$ cat config.mk
export PLATFORM = asap7
export DESIGN_NAME = mem_port_arbiter
export DESIGN_NICKNAME = d
export VERILOG_FILES = /design/src/rtl/mem_port_arbiter.sv
export SDC_FILE = /design/constraint.sdc
export NUM_CORES = 1
export LEC_CHECK = 0
export ABC_AREA = 0
export CAP_MARGIN = 20
export CORE_UTILIZATION = 45
export CORNER = TC
export DETAILED_ROUTE_END_ITERATION = 16
export DONT_BUFFER_PORTS = 1
export PLACE_DENSITY = 0.66
export SYNTH_ARGS = -nofsm -noshare
export SYNTH_HDL_FRONTEND = slang
export SYNTH_SLANG_ARGS = --single-unit
$ cat constraint.sdc
# times in ps, capacitances in fF
create_clock -name clk -period 600 [get_ports clk]
set_input_delay 120 -clock clk [delete_from_list [all_inputs] [get_ports clk]]
set_output_delay 120 -clock clk [all_outputs]
set_load 2 [all_outputs]
$ cat src/rtl/mem_port_arbiter.sv
// mem_port_arbiter
//   Shares one single-ported unified memory between the IF-stage instruction
//   fetch and the MEM-stage load/store. Each granted access is carried over a
//   variable-latency req/ready handshake. Read data is returned in registers
//   together with a one-cycle ack to the stage that owned the access.
//
// Ports
//   clk, reset            rising-edge clock, asynchronous active-low reset
//   if_req/if_addr        fetch request (level, held until if_ack) and PC
//   if_flush              branch taken: discard the pending or in-flight fetch
//   if_rdata/if_ack       fetched instruction, valid during the one-cycle ack
//   d_req/d_we/d_addr     data request (level, held until d_ack), store flag,
//   d_wdata               address and store data
//   d_rdata/d_ack         load data (zero for stores), one-cycle ack
//   mem_req/mem_we        memory request, held until mem_ready; write enable
//   mem_addr/mem_wdata    address and write data latched at grant
//   mem_rdata/mem_ready   memory read data and completion strobe
//   stall_if/stall_mem    combinational stall for each pipeline stage
//   bus_err               sticky: some access timed out, cleared by reset only
module mem_port_arbiter #(
  parameter int ADDR_W     = 32,
  parameter int DATA_W     = 32,
  parameter int STARVE_MAX = 4,
  parameter int TIMEOUT    = 15
) (
  input  logic              clk,
  input  logic              reset,
  input  logic              if_req,
  input  logic [ADDR_W-1:0] if_addr,
  input  logic              if_flush,
  output logic [DATA_W-1:0] if_rdata,
  output logic              if_ack,
  input  logic              d_req,
  input  logic              d_we,
  input  logic [ADDR_W-1:0] d_addr,
  input  logic [DATA_W-1:0] d_wdata,
  output logic [DATA_W-1:0] d_rdata,
  output logic              d_ack,
  output logic              mem_req,
  output logic              mem_we,
  output logic [ADDR_W-1:0] mem_addr,
  output logic [DATA_W-1:0] mem_wdata,
  input  logic [DATA_W-1:0] mem_rdata,
  input  logic              mem_ready,
  output logic              stall_if,
  output logic              stall_mem,
  output logic              bus_err
);

  localparam logic [1:0] IDLE = 2'd0;
  localparam logic [1:0] BUSY = 2'd1;
  localparam logic [1:0] RESP = 2'd2;

  localparam int SC_W = $clog2(STARVE_MAX + 1);
  localparam int WC_W = $clog2(TIMEOUT + 1);
  localparam logic [SC_W-1:0] STARVE_LIM = SC_W'(STARVE_MAX);
  localparam logic [WC_W-1:0] WAIT_LAST  = WC_W'(TIMEOUT - 1);

  logic [1:0]      state;
  logic            owner;       // 0 = fetch owns the access, 1 = data
  logic            drop;        // fetch was flushed while in flight
  logic [SC_W-1:0] starve_cnt;
  logic [WC_W-1:0] wait_cnt;

  logic grant_d;
  logic grant_if;
  logic timeout;
  logic drop_now;

  // Grant and completion decisions. Data wins a tie because it belongs to
  // the older instruction, unless the fetch has already lost too many times
  // in a row. drop_now also honours a flush arriving on the completing edge.
  always_comb begin
    grant_d  = d_req & ((starve_cnt < STARVE_LIM) | ~if_req);
    grant_if = ~grant_d & if_req & ~if_flush;
    timeout  = ~mem_ready & (wait_cnt == WAIT_LAST);
    drop_now = drop | (if_flush & ~owner);
  end

  assign stall_if  = if_req & ~if_ack;
  assign stall_mem = d_req & ~d_ack;

  // Access sequencer: IDLE grants and latches the request, BUSY holds
  // mem_req until ready or timeout, RESP presents the one-cycle ack.
  // A timed-out access still acks (with zero data) so the pipeline moves on.
  always_ff @(posedge clk or negedge reset) begin
    if (!reset) begin
      state      <= IDLE;
      owner      <= 1'b0;
      drop       <= 1'b0;
      starve_cnt <= '0;
      wait_cnt   <= '0;
      mem_req    <= 1'b0;
      mem_we     <= 1'b0;
      mem_addr   <= '0;
      mem_wdata  <= '0;
      if_rdata   <= '0;
      d_rdata    <= '0;
      if_ack     <= 1'b0;
      d_ack      <= 1'b0;
      bus_err    <= 1'b0;
    end else begin
      if_ack <= 1'b0;
      d_ack  <= 1'b0;
      if (!if_req) begin
        starve_cnt <= '0;
      end
      case (state)
        IDLE: begin
          drop     <= 1'b0;
          wait_cnt <= '0;
          if (grant_d) begin
            owner     <= 1'b1;
            mem_req   <= 1'b1;
            mem_we    <= d_we;
            mem_addr  <= d_addr;
            mem_wdata <= d_wdata;
            state     <= BUSY;
            if (if_req && (starve_cnt != STARVE_LIM)) begin
              starve_cnt <= starve_cnt + SC_W'(1);
            end
          end else if (grant_if) begin
            owner      <= 1'b0;
            mem_req    <= 1'b1;
            mem_we     <= 1'b0;
            mem_addr   <= if_addr;
            state      <= BUSY;
            starve_cnt <= '0;
          end
        end
        BUSY: begin
          if (!owner && if_flush) begin
            drop <= 1'b1;
          end
          if (mem_ready || timeout) begin
            mem_req <= 1'b0;
            state   <= RESP;
            if (!mem_ready) begin
              bus_err <= 1'b1;
            end
            if (owner) begin
              d_ack   <= 1'b1;
              d_rdata <= (mem_ready && !mem_we) ? mem_rdata : '0;
            end else if (!drop_now) begin
              if_ack   <= 1'b1;
              if_rdata <= mem_ready ? mem_rdata : '0;
            end
          end else begin
            wait_cnt <= wait_cnt + WC_W'(1);
          end
        end
        RESP: begin
          if (!owner && if_flush) begin
            drop <= 1'b1;
          end
          state <= IDLE;
        end
        default: begin
          state <= IDLE;
        end
      endcase
    end
  end

endmodule

# --- Word-level counts from Yosys, hierarchy flattened ---
# Index checks and enable logic that the tools add are counted.
classes:
  n_addsub: 2
  magnitude_cmp: 1
  n_eq_ne: 8
  n_mux: 31
  bitwise: 17
  n_reduce_logical: 20
ops:
  columns: ["cell", "count"]
  rows:
  - ["32-bit two-way mux", 4]
  - ["3-bit two-way mux", 5]
  - ["1-bit two-way mux", 14]
  - ["2-bit AND reduction", 5]
  - ["3-bit AND reduction", 3]
  - ["1-bit inverter", 8]
  - ["4-bit case mux with 2 select lines", 1]
  - ["1-bit AND", 7]
  - ["2-bit two-way mux", 3]
  - ["3-bit != test, second input constant", 2]
  - ["2-bit nonzero test", 3]
  - ["4-bit by 1-bit adder with 4-bit output, second input constant", 1]
  - ["4-bit == test, second input constant", 1]
  - ["4-bit two-way mux", 1]
  - ["2-bit != test, second input constant", 2]
  - ["1-bit case mux with 2 select lines", 2]
  - ["2-bit case mux with 2 select lines", 1]
  - ["4-bit AND reduction", 1]
  - ["3-bit by 1-bit adder with 3-bit output, second input constant", 1]
  - ["1-bit logical AND", 3]
  - ["3-bit < comparator, second input constant", 1]
  - ["2-bit by 1-bit == test with 1-bit output, second input constant", 1]
  - ["2-bit == test, second input constant", 1]
  - ["1-bit zero test", 2]
  - ["5 further kinds", 6]
totals:
  ff_bits: 144
  in_bits: 135
  output_inout_bits: 135
  elab_cells: 93

# --- Logic depth before layout (Yosys ltp) ---
# Gate-level depths: netlist of run 1.
depth:
  ltp_word: 9
  mapped_depth: 8
  depth_no_buf: 7

# --- Worst setup path after synthesis of run 1 ---
# OpenSTA, ideal clock, no wires.
synth_timing:
  path_type: "input to register"
  from: "in mem_ready"
  to: "reg if_rdata[10]"
  setup_ps: 18.8
  arrival_ps: 296.9
  slack_ps: 284.3
  stages: 7
  n_path_buf: 1
  path_cell_list: "AO31x2 -> NAND2x2 -> OR4x2 -> INVx4 -> BUFx6f -> AND3x1 -> AO21x2"
synth_between:
  elab_chain_len: 4
synth_rtl:
  columns: ["element", "line", "text"]
  rows:
  - ["from (decl)", "44", "input logic mem_ready,"]
  - ["1-bit inverter (no source line)", null, null]
  - ["1-bit AND", "76", "timeout = ~mem_ready & (wait_cnt == WAIT_LAST);"]
  - ["1-bit logical OR", "135", "if (mem_ready || timeout) begin"]
  - ["4-bit AND reduction (no source line)", null, null]
  - ["to (signal assigned)", "146", "if_rdata <= mem_ready ? mem_rdata : '0;"]
  - ["to (decl)", "31", "output logic [DATA_W-1:0] if_rdata,"]
# Several ways; a longest one is shown, not always the timed one.
# A chain may end at the register's enable or synchronous reset.

# --- Worst setup path after layout of run 1 ---
layout_timing:
  from: "reg starve_cnt[2]"
  to: "reg mem_wdata[20]"
layout_between:
  elab_chain_len: 4
layout_rtl:
  columns: ["element", "line", "text"]
  rows:
  - ["from (decl)", "62", "logic [SC_W-1:0] starve_cnt;"]
  - ["from (signal assigned)", "120", "starve_cnt <= starve_cnt + SC_W'(1);"]
  - ["3-bit < comparator", "74", "grant_d = d_req & ((starve_cnt < STARVE_LIM) | ~if_req);"]
  - ["1-bit OR", "74", null]
  - ["1-bit AND", "74", null]
  - ["2-bit AND reduction (no source line)", null, null]
  - ["to (signal assigned)", "117", "mem_wdata <= d_wdata;"]
  - ["to (decl)", "42", "output logic [DATA_W-1:0] mem_wdata,"]
# No other way between the ends.

==> results of run 1 <==
per-layer routing:
metal | wire, um | vias to the layer above
M7 | 0 | -
M5 | 164 | 0
M2 | 690 | 3385
M4 | 286 | 171
M6 | 0 | 0
M1 | - | 2233
M3 | 957 | 555
critical path, stage by stage (launching register included):
cell	delay, ps
DFFASRHQNx1	76
OAI21x1	98
NOR2x1	147
AND2x2	56
AO21x1	24
layout make-up:
class	count	area (um^2)
tie	144	6.30
timing repair buffer	3	0.321
sequential	144	54.6
inverter	180	7.92
multi-input combinational	305	30.7
fill	1063	101
tap	106	3.09
clock inverter	6	0.525
clock buffer	24	4.64
state kept, by name, summed over array words and instances, names as in the netlist:
name        flops
state           2
d_rdata        32
drop            1
mem_addr       32
wait_cnt        4
mem_wdata      32
owner           1
if_rdata       32
if_ack          1
starve_cnt      3
mem_we          1
mem_req         1
d_ack           1
bus_err         1
cell families after synthesis:
| group | after synthesis | synth area share (%) |
|---|---|---|
| buffers and inverters | 220 | 11.6 |
| AO/OA/AOI/OAI | 183 | 20.4 |
| other | 1 | 0.0453 |
| XOR/XNOR | 1 | 0.166 |
| AND/OR/NAND/NOR | 121 | 11.3 |
| flip-flops | 144 | 56.5 |
cells in the final DEF, fill, tap and decap left out, types with 5 or more instances in the layout:
master,instances
INVx1,179
DFFASRHQNx1,144
TIEHIx1,144
AO21x1,46
NAND2x1,38
AND2x2,35
OA211x2,34
AND3x1,34
AOI21x1,33
AO32x1,32
AO21x2,29
BUFx10,21
NOR2x1,5
INVx4,5
worst max path at each step:
| stage | to | slack (ps) | depth (start not counted) |
|---|---|---|---|
| 2_1_floorplan | if_rdata[10] | 284 | 7 |
| 5_1_grt | mem_wdata[20] | 166 | 4 |
| 3_5_place_dp | starve_cnt[1] | 147 | 5 |
| 3_3_place_gp | starve_cnt[1] | 155 | 5 |
| 6_report | mem_wdata[20] | 180 | 4 |
| 4_1_cts | starve_cnt[1] | 184 | 4 |
power by group through the flow:
stage	Clock [mW]	Sequential [mW]	Combinational, mW
after floorplan	0	0.515	0.386
after global placement	0	0.524	0.416
after detailed placement	0	0.525	0.423
after CTS	0.276	0.519	0.423
after global routing	0.284	0.525	0.445
final	0.272	0.519	0.422
==> flow_metrics.py, run 1 <==
metrics = {
    "clock_tree": {
        "insertion_delay_ps": 82,
        "htree_num_levels": 4,
        "clock-sinks": 144,
        "cts_buffers": 17,
        "cts_resized": 0,
        "cts_root_buffer": "BUFx4",
        "cts_tree": "done",
        "ctsHoldBuffers": 0,
        "post-cts-setup-buffers": 0,
        "cts.path.max_buffers": 2,
        "clkTransAtPathRegs_ps": 16,
    },
    "sta": {
        "drv_slew": 17,
        "rsz0062_at_grt": "no",
        "tightest_slew_ps": 330,
        "whs_ps": 13.9,
        "tns_ps": 0,
        "setup_viol": 0,
        "min_period_ps": 420,
        "max-slew-margin-rel_pct": -3.28,
        "finalHoldViolations": 0,
        "layout_setup_ws_ps": 180,
        "period_share_pct": 70.0,
        "fmax_mhz": 2380,
        "skew_ps": 5.28,
    },
    "critical_path": {
        "startpoint_type": "flop",
        "cp-end-kind": "flop",
        "r2r_start": "starve_cnt[2]",
        "path_class": "flop to flop",
        "cp.required_ps": 673,
        "reg2reg_setup_slack_ps": 180,
        "cp.arrival_ps": 493,
        "rr_endpoint": "mem_wdata[20]",
        "critPathLaunch": "starve_cnt[2]",
        "cp_max_fo": 35,
        "worstRegToRegCells": 4,
    },
    "global_routing": {
        "grt.busiest_layer": "M2",
        "grt_pass1_vias": 6008,
        "use_m3_pct": 16.9,
        "track_usage_pct": 9.08,
        "m4_usage_pct": 5.02,
        "grt_pass1_wl_um": 3210,
        "grt_max_degree": 145,
        "grtUsagem2_pct": 19.0,
        "gr-total-overflow": 0,
    },
    "routing": {
        "initialDrtViolationCount": 171,
        "routed_via_density": 6.96,
        "drc": 0,
        "vias": 6344,
        "drt-total-wl_um": 2100,
        "drtPass1Iterations": 4,
        "ant_nets": 0,
        "post_drt_wl_per_cell_um": 2.30,
    },
    "power": {
        "seqPwrFrac_pct": 42.8,
        "leakagePower_nw": 65.8,
        "finalPower_mw": 1.21,
        "power_density_nw_per_um2": 11200,
        "power.internal_uw": 773,
        "p_sw_share_pct": 36.2,
        "p_clk_share_pct": 22.4,
        "vdd_ir_drop_max_mv": 2.81,
        "p_sw_uw": 439,
        "comb_power_share_pct": 34.8,
    },
    "floorplanning": {
        "initial_utilization_pct": 46.3,
        "core_um2": 209,
        "dieArea_um2": 277,
        "die_w_um": 16.6,
        "die_h_um": 16.6,
        "ios": 270,
        "rows": 53,
    },
    "worst_hold_path": {
        "hold_path_class": "input port to asynchronous set/reset pin",
    },
    "logic_synthesis": {
        "ys_seq_area_share_pct": 56.5,
        "netlist.top_cell.by_area": "DFFASRHQNx1",
        "async_flop_share_pct": 100,
        "ys.flop_type": "DFFASRHQNx1",
        "yosysMostFrequentCell": "INVx1",
        "synth_cell_types": 31,
        "syn_inst": 670,
        "synth_top_area_share_pct": 56.5,
        "synth_common_cells": "179 x INVx1, 144 x DFFASRHQNx1, 46 x AO21x1",
        "synth.top_cells.by_area": "DFFASRHQNx1 57%, INVx1 8.1%, AO21x1 4.2%",
        "synth_seq_cells": 144,
        "synth_warnings": 1,
        "mappedNetlistArea_um2": 96.5,
        "avgSynthCellArea_um2": 0.144,
    },
    "place": {
        "gp_congestion": 0.573,
        "dp_hpwl_um": 1550,
        "port_buffers": 0,
        "pre_cts_ws_ps": 147,
        "placed_area_um2": 103,
        "placed_cells": 881,
    },
    "status": {
        "outcome": "complete, but fails checks",
        "violations": "max-slew violations",
    },
    "cells_and_area": {
        "diodes": 0,
        "area_growth_pct": 12.0,
        "fin_area_um2": 108,
        "nNetsFinal": 930,
        "fin_util_pct": 51.8,
        "layout-drive-gt1-share_pct": 17.7,
        "fin_cells": 912,
    },
    "run": {
        "maxCapViolCount": 0,
    },
}
No activity file was read; power rests on OpenSTA's default activity.
==> run 2: changes to the inputs <==
- clock period: 600 -> 430 ps (I/O delays scaled with it)
==> flow_metrics.py, run 2 (synthesized netlist as in run 1, its figures left out) <==
metrics = {
    "status": {
        "outcome": "complete, but fails checks",
        "violations": "negative hold slack, max-slew violations",
    },
    "sta": {
        "setup_viol": 0,
        "min_period_ps": 338,
        "tns_ps": 0,
        "period_share_pct": 78.6,
        "rsz0062_at_grt": "no",
        "layout_setup_ws_ps": 92.1,
        "whs_ps": -2.27,
        "drv_slew": 88,
        "fmax_mhz": 2960,
        "tightest_slew_ps": 369,
        "skew_ps": 5.04,
        "finalHoldViolations": 1,
        "max-slew-margin-rel_pct": -15.3,
    },
    "clock_tree": {
        "cts_tree": "done",
        "cts_root_buffer": "BUFx4",
        "ctsHoldBuffers": 1,
        "clkTransAtPathRegs_ps": 18,
        "cts.path.max_buffers": 2,
        "cts_buffers": 17,
        "clock-sinks": 144,
        "insertion_delay_ps": 82,
        "htree_num_levels": 4,
        "post-cts-setup-buffers": 0,
    },
    "critical_path": {
        "startpoint_type": "flop",
        "cp.required_ps": 504,
        "cp.arrival_ps": 412,
        "path_class": "flop to flop",
        "cp_max_fo": 26,
        "cp-end-kind": "flop",
    },
    "cells_and_area": {
        "diodes": 0,
        "layout_commonest_cell": "INVx1",
        "nNetsFinal": 936,
        "multiInputGateArea_um2": 30.7,
        "fillers": 1076,
        "layout_common_cells": "179 x INVx1, 144 x DFFASRHQNx1, 144 x TIEHIx1, 46 x AO21x1, 38 x NAND2x1",
        "layout-drive-gt1-share_pct": 18.6,
        "fin_util_pct": 52.4,
        "area.sequential_um2": 54.6,
        "area_growth_pct": 13.3,
    },
    "place": {
        "dp_hpwl_um": 1550,
        "pre_cts_ws_ps": 96.7,
        "gp_congestion": 0.553,
        "port_buffers": 0,
    },
    "run": {
        "maxCapViolCount": 0,
    },
    "floorplanning": {
        "die_w_um": 16.6,
        "ios": 270,
        "initial_utilization_pct": 46.3,
        "rows": 53,
        "dieArea_um2": 277,
        "core_um2": 209,
        "die_h_um": 16.6,
    },
    "routing": {
        "routed_via_density": 7.05,
        "drtPass1Iterations": 4,
        "post_drt_wl_per_cell_um": 2.31,
        "drc": 0,
        "vias": 6483,
        "initialDrtViolationCount": 165,
        "ant_nets": 0,
        "drt-total-wl_um": 2120,
    },
    "power": {
        "vdd_ir_drop_max_mv": 3.58,
        "power_density_nw_per_um2": 15600,
        "leakagePower_nw": 66.6,
    },
    "global_routing": {
        "grt_pass1_wl_um": 3250,
        "grt_pass1_vias": 6084,
        "track_usage_pct": 9.13,
        "grt_max_degree": 145,
        "gr-total-overflow": 0,
    },
    "worst_hold_path": {
        "hold_path_class": "input port to asynchronous set/reset pin",
    },
}
## run 2: cell types whose count changed in the layout (fill, tap and decap cells not counted), sizes merged
cell,previous run,this run
CKINVDC,0,3
INV,186,188
BUF,27,30
## run 2: critical path, cell delays in order (launching register included)
cell and delay, ps:
DFFASRHQNx1 88, NAND2x1 53, NOR2x1 84, BUFx3 54
AND2x2 24, AO21x1 22
## run 2: worst paths after layout
kind	start	cells past startpoint	slack (ps)	end
min in group clk	d_we	1	8	mem_we
worst max register to register	state[1]	5	92	mem_wdata[23]
worst max-delay path	state[1]	5	92	mem_wdata[23]
worst min register to register	mem_addr[22]	1	57	mem_addr[22]
worst min-delay path	reset	1	-2	mem_addr[17]
max in group asynchronous	reset	1	300	d_rdata[4]
## run 2: area by class of cell
cell class	count	area share, %
Tap cell	106	2.83
Timing Repair Buffer	9	0.840
Sequential cell	144	49.9
Inverter	180	7.24
Multi-Input combinational cell	305	28.1
Clock inverter	11	1.64
Tie cell	144	5.76
Clock buffer	21	3.68
## run 2: where the power goes
part	total (mW)	internal, mW	switching (mW)
Combinational	0.600	0.216	0.384
Sequential	0.723	0.638	0.0850
Clock	0.380	0.208	0.172
## run 2: per-stage QoR
| stage | total power, mW | hold WS, ps | area [um^2] | cells |
|---|---|---|---|---|
| 6_report | 1.70 | -2.27 | 109 | 920 |
| 3_5_place_dp | 1.33 | 58.0 | 103 | 886 |
| 4_1_cts | 1.71 | 1.09 | 109 | 919 |
| 3_3_place_gp | 1.31 | 57.9 | 103 | 885 |
| 5_1_grt | 1.76 | 2.00 | 109 | 920 |
| 2_1_floorplan | 1.26 | 56.0 | 103 | 813 |
## run 2: per-layer routing
metal  part of all wire (%)  vias up  routed length [um]  track usage, %
M1                        -     2247                   -               -
M2                       31     3488                 662            18.3
M3                       48      577                1010            17.6
M4                       14      171                 293            5.07
M5                      7.4        0                 158            4.37
M6                        0        0                   0               0
M7                        0        -                   0               0
